===== src/rtl/isqrt16_iter.sv =====
// Iterative 16-bit integer square root with valid/ready handshakes on both sides.
// Define ISQRT16_RADIX16_EN to run two cascaded recurrence steps per cycle (latency 4 instead of 8).
module isqrt16_iter (
    input  logic        clk,
    input  logic        rst_n,
    input  logic        in_valid,
    output logic        in_ready,
    input  logic [15:0] rad_i,
    output logic        out_valid,
    input  logic        out_ready,
    output logic [7:0]  root_o,
    output logic [8:0]  rem_o
);

`ifdef ISQRT16_RADIX16_EN
    localparam int unsigned BITS_PER_CYCLE = 4;
    localparam logic [2:0]  LAST_COUNT     = 3'd3;
`else
    localparam int unsigned BITS_PER_CYCLE = 2;
    localparam logic [2:0]  LAST_COUNT     = 3'd7;
`endif

    typedef enum logic [1:0] {IDLE, CALC, DONE} state_t;

    state_t      state;
    logic [15:0] x;
    logic [9:0]  r;
    logic [7:0]  q;
    logic [2:0]  cnt;
    logic [9:0]  r_next;
    logic [7:0]  q_next;

    // One restoring step: bring down the next radicand bit pair, trial-subtract 4q+1.
    function automatic logic [17:0] rec_step(input logic [9:0] r_in,
                                             input logic [7:0] q_in,
                                             input logic [1:0] pair);
        logic [9:0] r_sh;
        logic [9:0] t;
        r_sh = (r_in << 2) | {8'd0, pair};
        t    = {q_in, 2'b01};
        if (r_sh >= t) begin
            return {r_sh - t, (q_in << 1) | 8'd1};
        end
        return {r_sh, q_in << 1};
    endfunction

`ifdef ISQRT16_RADIX16_EN
    logic [17:0] step1;

    always_comb begin
        step1            = rec_step(r, q, x[15:14]);
        {r_next, q_next} = rec_step(step1[17:8], step1[7:0], x[13:12]);
    end
`else
    always_comb begin
        {r_next, q_next} = rec_step(r, q, x[15:14]);
    end
`endif

    assign in_ready = (state == IDLE);

    // NOTE: all state updates use non-blocking assignments so every register samples pre-edge values.
    always_ff @(posedge clk) begin
        if (!rst_n) begin
            state     <= IDLE;
            x         <= '0;
            r         <= '0;
            q         <= '0;
            cnt       <= '0;
            out_valid <= 1'b0;
            root_o    <= '0;
            rem_o     <= '0;
        end else begin
            case (state)
                IDLE: begin
                    if (in_valid) begin
                        x     <= rad_i;
                        r     <= '0;
                        q     <= '0;
                        cnt   <= LAST_COUNT;
                        state <= CALC;
                    end
                end
                CALC: begin
                    x   <= x << BITS_PER_CYCLE;
                    r   <= r_next;
                    q   <= q_next;
                    cnt <= cnt - 3'd1;
                    if (cnt == 3'd0) begin
                        root_o    <= q_next;
                        rem_o     <= r_next[8:0];
                        out_valid <= 1'b1;
                        state     <= DONE;
                    end
                end
                DONE: begin
                    if (out_ready) begin
                        out_valid <= 1'b0;
                        state     <= IDLE;
                    end
                end
                default: state <= IDLE;
            endcase
        end
    end

endmodule

===== config.mk =====
export PLATFORM = asap7
export DESIGN_NAME = isqrt16_iter
export DESIGN_NICKNAME = d
export VERILOG_FILES = /design/src/rtl/isqrt16_iter.sv
export SDC_FILE = /design/constraint.sdc
export NUM_CORES = 1
export LEC_CHECK = 0
export BUFFER_PORTS_ARGS = -buffer_cell BUFx2_ASAP7_75t_R
export CAP_MARGIN = 10
export CORE_MARGIN = 1
export CORE_UTILIZATION = 30
export CORNER = BC
export CTS_CLUSTER_DIAMETER = 25
export CTS_CLUSTER_SIZE = 16
export DETAILED_ROUTE_END_ITERATION = 16
export GPL_TIMING_DRIVEN = 0
export HOLD_SLACK_MARGIN = 8.0
export SYNTH_ARGS = -nofsm -noshare
export SYNTH_HDL_FRONTEND = slang
export SYNTH_SLANG_ARGS = --single-unit

===== constraint.sdc =====
# times in ps, capacitances in fF
create_clock -name clk -period 500 [get_ports clk]
set_clock_uncertainty 5 [all_clocks]
set_input_delay 50 -clock clk [delete_from_list [all_inputs] [get_ports clk]]
set_output_delay 50 -clock clk [all_outputs]
set_load 0.5 [all_outputs]

==> results of run 1 <==
==> synthesized netlist by cell type, types with 4 or more instances <==
cell type	count	area, µm²
DFFHQNx1	55	16.0
BUFx2	18	1.31
AO21x1	7	0.612
AO32x1	10	1.17
OA21x2	19	1.94
NAND2x1	32	2.80
AND4x1	4	0.408
XNOR2x2	10	1.60
AND2x2	22	1.92
OAI21x1	5	0.583
AOI211x1	16	2.80
OR3x1	9	0.787
OA211x2	31	3.62
AND3x1	16	1.40
INVx1	44	1.92
AO221x1	5	0.729
==> layout by cell type (no fill, tap or decap), drive strengths merged, types with 2 or more instances in the layout <==
cell,netlist,layout
AND2,23,23
AND3,16,16
AND4,4,4
AO21,7,7
AO22,3,3
AO221,8,8
AO31,2,2
AO32,10,10
AOI21,3,3
AOI211,16,16
AOI22,3,3
BUF,21,65
DFFHQN,55,55
INV,45,46
MAJ,3,3
NAND2,32,32
NOR2,3,3
OA21,19,19
OA211,31,31
OA31,2,2
OAI21,5,5
OR3,9,9
OR4,2,2
XNOR2,10,10
==> through the flow <==
step                power (W)  area [µm²]  utilization (%)
finish               0.000765        51.6             34.8
global route         0.000789        51.6             34.8
CTS                  0.000765        51.6             34.8
detailed placement   0.000662        50.5             34.1
global placement     0.000661        50.5             34.1
floorplan            0.000604        45.2                -
==> report_power, final <==
| part | switching [W] | internal (W) | leakage, nW |
|---|---|---|---|
| Combinational | 0.000225 | 0.000201 | 21.7 |
| Sequential | 0.0000231 | 0.000208 | 8.95 |
| Clock | 0.0000553 | 0.0000519 | 0.886 |
==> flip-flops by register name (all words and copies together), names as in the netlist <==
register   count
x             16
root_o         8
q              8
cnt            3
state          2
r              8
out_valid      1
rem_o          9
==> per-layer routing <==
layer,share of wire [%],routed length (µm),up-vias
M7,0,0,-
M5,1.6,15,0
M2,41,396,1856
M6,0,0,0
M1,-,-,1304
M4,8.5,82,22
M3,48,465,171
==> critical path: cells and delay by family, from the launching register on <==
kind,cells,cell delay [ps]
AO/OA/AOI/OAI,4,134
adder cells (fa/ha/maj),1,19
flip-flops,1,55
AND/OR/NAND/NOR,1,22
==> area by class of cell <==
class / instances / area [µm²] / share of cell area (%)
Multi-Input combinational cell: 220 / 25.4 / 49.3
Sequential cell: 55 / 16.0 / 31.1
Timing Repair Buffer: 38 / 2.77 / 5.37
Tap cell: 90 / 2.62 / 5.09
Inverter: 45 / 2.07 / 4.01
Buffer: 21 / 1.63 / 3.17
Clock buffer: 6 / 0.948 / 1.84
Clock inverter: 1 / 0.0729 / 0.141
==> worst min path at each step <==
stage,end,cells past startpoint,from
3_3_place_gp,x[12],1,x[12]
4_1_cts,state[1],3,out_ready
2_1_floorplan,x[10],1,x[10]
6_report,state[1],3,out_ready
5_1_grt,state[1],3,out_ready
3_5_place_dp,x[4],1,x[4]
==> kinds of logic (layout without fill, tap and decap cells) <==
group,count (synthesis),in the layout,share of synthesized area [%]
buffers and inverters,66,111,8.20
flip-flops,55,55,35.5
adder cells (fa/ha/maj),4,4,1.32
AO/OA/AOI/OAI,114,114,33.0
XOR/XNOR,10,10,3.55
AND/OR/NAND/NOR,92,92,18.4
==> summary.txt, run 1 <==
Worst setup path
  – Worst setup path start: x[14]
  – Crit-path max FO: 10
  – CP Capture Point: rem_o[7]
  – R2r endpoint: rem_o[7]
  – Max incr delay on CP: 55 ps
  – Reg2Reg Depth: 6
  – WP data required: 534 ps
  – Setup CP Type: flop to flop
  – Type of origin of the critical path: flop
  – CP max stage cell: DFFHQNx1
  – Setup crit end kind: flop
  – Worst r2r src: x[14]
  – R2R Setup Slk: 256 ps
  – Crit path DAT: 278 ps
  – Worst-path cell chain: AND2x4, MAJx2, AOI211x1, OAI21x1, AO211x2, AO31x2

Route
  – Drt pass-1 iters: 4
  – Detail Route Antenna Nets: 0
  – Final WL: 960 µm
  – Vias: 3353
  – Drt initial violations: 106
  – Vias per cell: 7.04
  – DRC viols: 0
  – Drt wl/cell: 2.02 µm

Clock tree
  – H-Tree Depth: 2
  – Post-CTS Hold Buffers: 0
  – Worst skew pair latency: 45 ps
  – PostCTS Resize Cnt: 0
  – Clk Tree Root Cell: BUFx4
  – CTS tree: done
  – # Post-CTS Setup Buffers: 0
  – Clk slew on worst S/H paths: 23 ps
  – CTS Buf Count: 5
  – Clock sink count: 55
  – CTS max path bufs: 2

Yosys
  – Syn Area/Cell: 0.132 µm²
  – Post-Syn Nets: 362
  – Yosys cell types: 38
  – Synthesis-stage register bit count: 55
  – Synth Flop Type: DFFHQNx1
  – Syn Inst Count: 341
  – Synth warn: 1
  – Mapped Area: 45.2 µm²
  – Fraction of registers with async set/reset: 0%
  – Post-synthesis sequential area ratio: 35.5%

GRT
  – Overflow after GRT: 0
  – M4 Resource Use GR: 1.89%
  – Largest net degree at the start of global routing: 17
  – First-pass GRT wire length: 1.52 mm
  – GR M2 Demand/Resource: 13.5%
  – All-Layer GR Usage: 5.74%
  – Grt M3 use: 11.3%
  – Vias in the first global route: 3124
  – GR peak layer: M2

STA
  – Endpoints failing hold: 0
  – Fin Setup TNS: 0 ps
  – Worst-Margin Slew: 75.5 ps
  – Minimum clock period: 244 ps
  – Hold Slack: 19.6 ps
  – Final setup fails: 0
  – Slew HR: 76.4%
  – Fmax: 4090 MHz
  – RSZ-0062 raised after global routing: no
  – Final setup margin: 256 ps
  – Fin crit share: 48.9%
  – Slew Viols, Final: 0

Power
  – Leakage: 31.5 nW
  – Pwr per Cell Area: 14800 nW/µm²
  – Worst vdd ir: 0.00351 V

Placed design
  – RePlAce Congestion: 0.547
  – Placed cells: 469
  – DPL Wire Length: 730 µm
  – Place WS: 254 ps
  – Port bufs: 38

Hold path
  – Hold/Removal Path Class: input port to flop

Die
  – Chip Width: 14.3 µm
  – Die area: 204 µm²
  – Core ar.: 148 µm²
  – Rows: 45
  – Die H: 14.3 µm
  – # IOs: 39
  – Starting Density: 30.5%

Layout
  – Fin nets: 407
  – Fillers: 687
  – N_diodes: 0
  – Synthesis-to-layout area growth: 14.2%
  – Post-Layout Cell Count: 476
  – Share of post-route cells with drive strength above 1: 42.5%

Run
  – Max Cap Violations: 0

Status
  – Status: finished, final reports clean
(Power assumes the default switching activity.)
==> run 2: changes to the inputs <==
ABC_AREA = 1   (was default)
clock period = 253 ps   (was 500 ps; I/O delays follow)
==> run 2 against run 1 <==
Against the previous run:
- sequential share of layout area is 0.98 points lower
- register-to-register slack worse by 230 ps
- largest power group unchanged
- hold slack worse by 11 ps
- synthesized cell count is 12% higher
- flip-flop and latch count stayed put
==> summary.txt, run 2 <==
Status
  – Status: finished, final reports clean

GRT
  – Largest net degree at the start of global routing: 21
  – GR peak layer: M2
  – First-pass GRT wire length: 1.50 mm
  – M4 Resource Use GR: 1.52%
  – GR M2 Demand/Resource: 13.0%
  – Vias in the first global route: 3127
  – Overflow after GRT: 0
  – Grt M3 use: 11.1%
  – All-Layer GR Usage: 5.75%

Worst setup path
  – Crit-path leading delay family: simple AND/OR/NAND/NOR gates
  – Setup crit end kind: flop
  – WP data required: 283 ps
  – Setup CP Type: flop to flop
  – Reg2Reg Depth: 9
  – Crit path DAT: 256 ps
  – CP Depth: 9
  – R2R Setup Slk: 26 ps
  – Buffers and inverters on the worst path: 1
  – CP max stage cell: DFFHQNx1
  – Crit-path max FO: 4
  – Worst-path cell chain: NAND2x1, INVx1, FAx1, AND3x1, NOR2x1, XOR2x2, NOR2x1, OAI21x1, AOI21x1
  – Type of origin of the critical path: flop
  – Worst path most repeated cell: NOR2x1
  – R2r endpoint: r[5]
  – Max incr delay on CP: 53 ps
  – Worst r2r src: x[15]

Power
  – Worst vdd ir: 0.00936 V
  – Leakage: 32.8 nW
  – Pwr per Cell Area: 33800 nW/µm²
  – Share of power burned in registers: 25.9%
  – Sw Share: 46.0%
  – NetSw: 0.000827 W
  – Logic pwr share: 63.5%
  – Clock share of power: 10.6%
  – Internal: 0.000972 W

Clock tree
  – CTS Buf Count: 5
  – Clk slew on worst S/H paths: 27 ps
  – Clock sink count: 55
  – Clk Tree Root Cell: BUFx4
  – CTS max path bufs: 2
  – PostCTS Resize Cnt: 0
  – H-Tree Depth: 2
  – Worst skew pair latency: 48 ps
  – CTS tree: done

Route
  – M4 Routed Length: 64 µm
  – Vias per cell: 6.20
  – Drt pass-1 iters: 3
  – Drt initial violations: 77
  – Final WL: 936 µm
  – Detail Route Antenna Nets: 0
  – Vias: 3272
  – DRT M2 WL: 391 µm
  – Drt wl/cell: 1.77 µm
  – DRC viols: 0
  – M3 WL: 440 µm

Yosys
  – Mapped Area: 45.8 µm²
  – Fraction of registers with async set/reset: 0%
  – Synthesis-stage register bit count: 55
  – Syn Area/Cell: 0.120 µm²
  – Share of the synthesized area in the top cell type: 35.0%
  – Synth area leaders: DFFHQNx1, NOR2x1, AOI21x1
  – Post-Syn Nets: 402
  – Most frequent cells after synthesis: DFFHQNx1, INVx1, NOR2x1, AO21x1, OA21x2
  – Count leader, synth: DFFHQNx1
  – Synth warn: 1
  – Syn Inst Count: 381
  – Post-synthesis sequential area ratio: 35.0%
  – Largest area contributor in the netlist: DFFHQNx1
  – Yosys cell types: 27
  – Synth Flop Type: DFFHQNx1

Placed design
  – Port bufs: 37
  – DPL Wire Length: 688 µm
  – RePlAce Congestion: 0.536

STA
  – Slew Viols, Final: 0
  – Slew HR: 77.6%
  – Fin Setup TNS: 0 ps
  – Endpoints failing hold: 0
  – Fmax: 4410 MHz
  – RSZ-0062 raised after global routing: no
  – Minimum clock period: 227 ps
  – Worst-Margin Slew: 71.8 ps
  – Fin crit share: 89.6%
  – Final setup fails: 0

Die
  – Chip Width: 14.4 µm
  – Core ar.: 150 µm²
  – # IOs: 39
  – Die area: 206 µm²
  – Die H: 14.4 µm
  – Rows: 45
  – Starting Density: 30.6%

Layout
  – Core Util, Final: 35.6%
  – Synthesis-to-layout area growth: 16.3%
  – N_diodes: 0
  – Most common cell after layout, fill and taps aside: BUFx2
  – Most frequent cells in the layout: BUFx2, DFFHQNx1, INVx1, NOR2x1, AO21x1
  – Max reg flops: 16
  – Fillers: 706
  – Reg with most FFs: x
  – Fin nets: 458
  – Share of post-route cells with drive strength above 1: 37.2%
  – Biggest regs: x x16, rem_o x9

Run
  – Max Cap Violations: 0

Hold path
  – Hold/Removal Path Class: input port to flop
  – Startpoint of the worst hold path: rad_i[5]
  – Hold path cells: 4
  – Hold Path Sink: x[5]
==> run 2: timing repair <==
item | 4_1_cts | 5_1_grt
setup buffers | 0 | 0
endpoints found under the hold margin | 12 | 2
hold buffers | 10 | 2
==> run 2: worst max-delay path by stage <==
stage           from  endpoint  slack (ps)
2_1_floorplan  x[15]      r[5]          45
3_3_place_gp    r[0]      r[7]          30
3_5_place_dp    r[0]      r[7]          29
4_1_cts        x[15]      r[5]          24
5_1_grt        x[15]      r[5]          15
6_report       x[15]      r[5]          26
==> run 2: metal layers <==
layer / share of wire (%) / vias to the layer above
M1: - / 1340
M3: 47 / 143
M2: 42 / 1756
M5: 4.2 / 0
M4: 6.8 / 33
M7: 0 / -
M6: 0 / 0
==> run 2: final cells by class <==
| class | count | area, µm² | area share, % |
|---|---|---|---|
| timing repair buffer | 49 | 3.57 | 6.71 |
| inverter | 62 | 2.89 | 5.42 |
| clock inverter | 3 | 0.744 | 1.40 |
| multi-input combinational | 242 | 25.1 | 47.2 |
| clock buffer | 5 | 0.510 | 0.958 |
| buffer | 22 | 1.75 | 3.29 |
| tap | 90 | 2.62 | 4.93 |
| sequential | 55 | 16.0 | 30.1 |
==> run 2: stage by stage <==
stage	cell area, µm²	hold slack (ps)	power [W]	setup slack [ps]	cells
after CTS	53.1	8.29	0.00181	24.0	526
final	53.2	8.91	0.00180	26.2	528
after floorplan	45.8	30.0	0.00150	44.6	381
after detailed placement	51.1	40.1	0.00162	29.5	508
after global placement	51.1	40.6	0.00161	29.5	508
after global routing	53.2	8.11	0.00187	14.9	528
==> run 2: worst register-to-register path, stage delays in order, from the launching register on <==
cell and delay (ps):
DFFHQNx1 53, NAND2x1 22, INVx1 17, FAx1 27, AND3x1 28, NOR2x1 11, XOR2x2 20, NOR2x1 12
OAI21x1 11, AOI21x1 11
==> run 2: cell families (layout without fill, tap and decap cells) <==
kind of cell	after synthesis	count (layout)	share of synthesized area, %
simple gates	97	97	19.0
xor+xnor	16	16	5.67
buf+inv	84	141	10.1
flops	55	55	35.0
compound gates	127	127	29.4
fa+ha+maj	2	2	0.732
==> run 2: power groups by stage <==
| stage | sequential (W) | clock (W) | combinational, W |
|---|---|---|---|
| global placement | 0.000480 | 0 | 0.00113 |
| detailed placement | 0.000480 | 0 | 0.00114 |
| finish | 0.000467 | 0.000190 | 0.00114 |
| floorplan | 0.000474 | 0 | 0.00103 |
| global route | 0.000471 | 0.000204 | 0.00120 |
| CTS | 0.000467 | 0.000194 | 0.00115 |
==> run 3: changes to the inputs <==
ABC_AREA = default   (was 1)
==> run 3 against run 2 <==
Against the previous run:
- clock power is 12% higher
- flip-flop and latch count stayed put
- register-to-register slack worse by 19 ps
- utilization is 0.31 points higher
- final area stayed put
- power is 14% lower
- sequential power is 2% lower
- hold slack worse by 0.67 ps
- clock-buffer cell count is 1 higher
- combinational power is 24% lower
==> summary.txt, run 3 (synthesis results as in run 1) <==
Layout
  – Share of post-route cells with drive strength above 1: 45.6%
  – Reg with most FFs: x
  – N_diodes: 0
  – Most frequent cells in the layout: BUFx2, DFFHQNx1, INVx1, NAND2x1, OA211x2
  – Core Util, Final: 35.9%
  – Fin nets: 429
  – Biggest regs: x x16, rem_o x9
  – Max reg flops: 16
  – Fillers: 684
  – Cell area after layout: 53.2 µm²
  – Post-Layout Cell Count: 498
  – Most common cell after layout, fill and taps aside: BUFx2
  – Area of the multi-input gates: 25.4 µm²
  – Synthesis-to-layout area growth: 17.9%
  – Reg area: 16.0 µm²

STA
  – Fin Setup TNS: 0 ps
  – Minimum clock period: 245 ps
  – Slew HR: 75.3%
  – Slew Viols, Final: 0
  – Fin crit share: 97.0%
  – Fmax: 4070 MHz
  – RSZ-0062 raised after global routing: no
  – Worst-Margin Slew: 79.1 ps
  – Final setup fails: 0
  – Endpoints failing hold: 0

Die
  – Chip Width: 14.3 µm
  – Starting Density: 30.5%
  – # IOs: 39
  – Die area: 204 µm²
  – Die H: 14.3 µm
  – Core ar.: 148 µm²
  – Rows: 45

Hold path
  – Hold/Removal Path Class: input port to flop

Worst setup path
  – CP max stage cell: DFFHQNx1
  – Setup CP Type: flop to flop
  – Setup crit end kind: flop
  – Type of origin of the critical path: flop
  – WP data required: 292 ps
  – Max incr delay on CP: 56 ps
  – Worst-path cell chain: AND2x4, MAJx2, AOI211x1, OA21x2, BUFx6f, OA211x2, AO221x2
  – Crit path DAT: 285 ps
  – Crit-path max FO: 10

GRT
  – Vias in the first global route: 3180
  – Overflow after GRT: 0
  – First-pass GRT wire length: 1.55 mm
  – All-Layer GR Usage: 5.81%
  – Largest net degree at the start of global routing: 17

Route
  – Detail Route Antenna Nets: 0
  – Final WL: 968 µm
  – Drt pass-1 iters: 4
  – M4 Routed Length: 73 µm
  – DRC viols: 0
  – Vias: 3384
  – Drt wl/cell: 1.94 µm
  – DRT M2 WL: 407 µm
  – M3 WL: 472 µm
  – Vias per cell: 6.80
  – Drt initial violations: 103

Power
  – Total power: 0.00154 W
  – Pwr per Cell Area: 28900 nW/µm²
  – Leakage: 32.6 nW
  – Worst vdd ir: 0.00669 V

Clock tree
  – Clk Tree Root Cell: BUFx4
  – Clk slew on worst S/H paths: 23 ps
  – Clock sink count: 55
  – CTS tree: done
  – CTS Buf Count: 5
  – Worst skew pair latency: 45 ps
  – PostCTS Resize Cnt: 0
  – H-Tree Depth: 2
  – CTS max path bufs: 2

Placed design
  – Port bufs: 38
  – DPL Wire Length: 730 µm
  – RePlAce Congestion: 0.547
  – Placed cells: 469
  – Dpl cell area: 50.5 µm²

Status
  – Status: finished, final reports clean

Run
  – Max Cap Violations: 0
run 3: changes by cell type in the layout (fill, tap and decap cells not counted), sizes merged, moves of 10 or more:
| cell | before | now |
|---|---|---|
| NOR2 | 39 | 3 |
| AOI21 | 27 | 3 |
| INV | 63 | 46 |
| XOR2 | 10 | 0 |
| AO21 | 35 | 7 |
| OAI21 | 16 | 5 |
| OA211 | 11 | 31 |
| NAND2 | 21 | 32 |
| BUF | 76 | 87 |
| AOI211 | 1 | 16 |
run 3: worst max-delay path: cells and delay by family (launching register included):
family | cells | cell delay [ps]
flip-flops | 1 | 56
AND/OR/NAND/NOR | 1 | 22
buffers and inverters | 1 | 17
AO/OA/AOI/OAI | 4 | 122
adder cells (fa/ha/maj) | 1 | 19
run 3: timing repair:
item | in CTS | in global routing
endpoints found under the hold margin | 18 | 1
hold buffers | 20 | 1
setup buffers | 0 | 1
endpoints found under the setup margin | 0 | 2
run 3: cell type report:
| type | instances | share of cell area, % |
|---|---|---|
| buffer | 21 | 3.07 |
| clock buffer | 6 | 1.78 |
| clock inverter | 1 | 0.137 |
| inverter | 45 | 3.89 |
| multi-input combinational | 220 | 47.7 |
| sequential | 55 | 30.1 |
| tap | 90 | 4.93 |
| timing repair buffer | 60 | 8.35 |
run 3: power breakdown:
group / switching (W) / internal [W] / leakage [nW]
Combinational: 0.000449 / 0.000422 / 22.8
Sequential: 0.0000458 / 0.000412 / 8.95
Clock: 0.000109 / 0.000103 / 0.886
run 3: path summary, 6_finish.rpt:
| check | from | to | slack (ps) | cells after the start |
|---|---|---|---|---|
| setup / recovery | x[14] | r[3] | 8 | 7 |
| hold / removal | in_valid | cnt[2] | 8 | 3 |
| setup reg to reg | x[14] | r[3] | 8 | 7 |
| hold reg to reg | x[3] | x[3] | 35 | 1 |
run 3: per-stage QoR:
stage                     worst slack (ps)  hold slack (ps)
after floorplan                       29.5             27.7
after global placement                7.55             34.3
after detailed placement              6.93             34.4
after CTS                             8.81             8.09
after global routing                  3.28             8.58
final                                 7.55             8.24
run 3: per-layer routing:
layer	up-vias	part of all wire (%)	GRT usage, %
M1	1348	-	-
M2	1858	42	13.6
M3	158	49	11.6
M4	20	7.5	1.76
M5	0	1.4	1.14
M6	0	0	0
M7	-	0	0
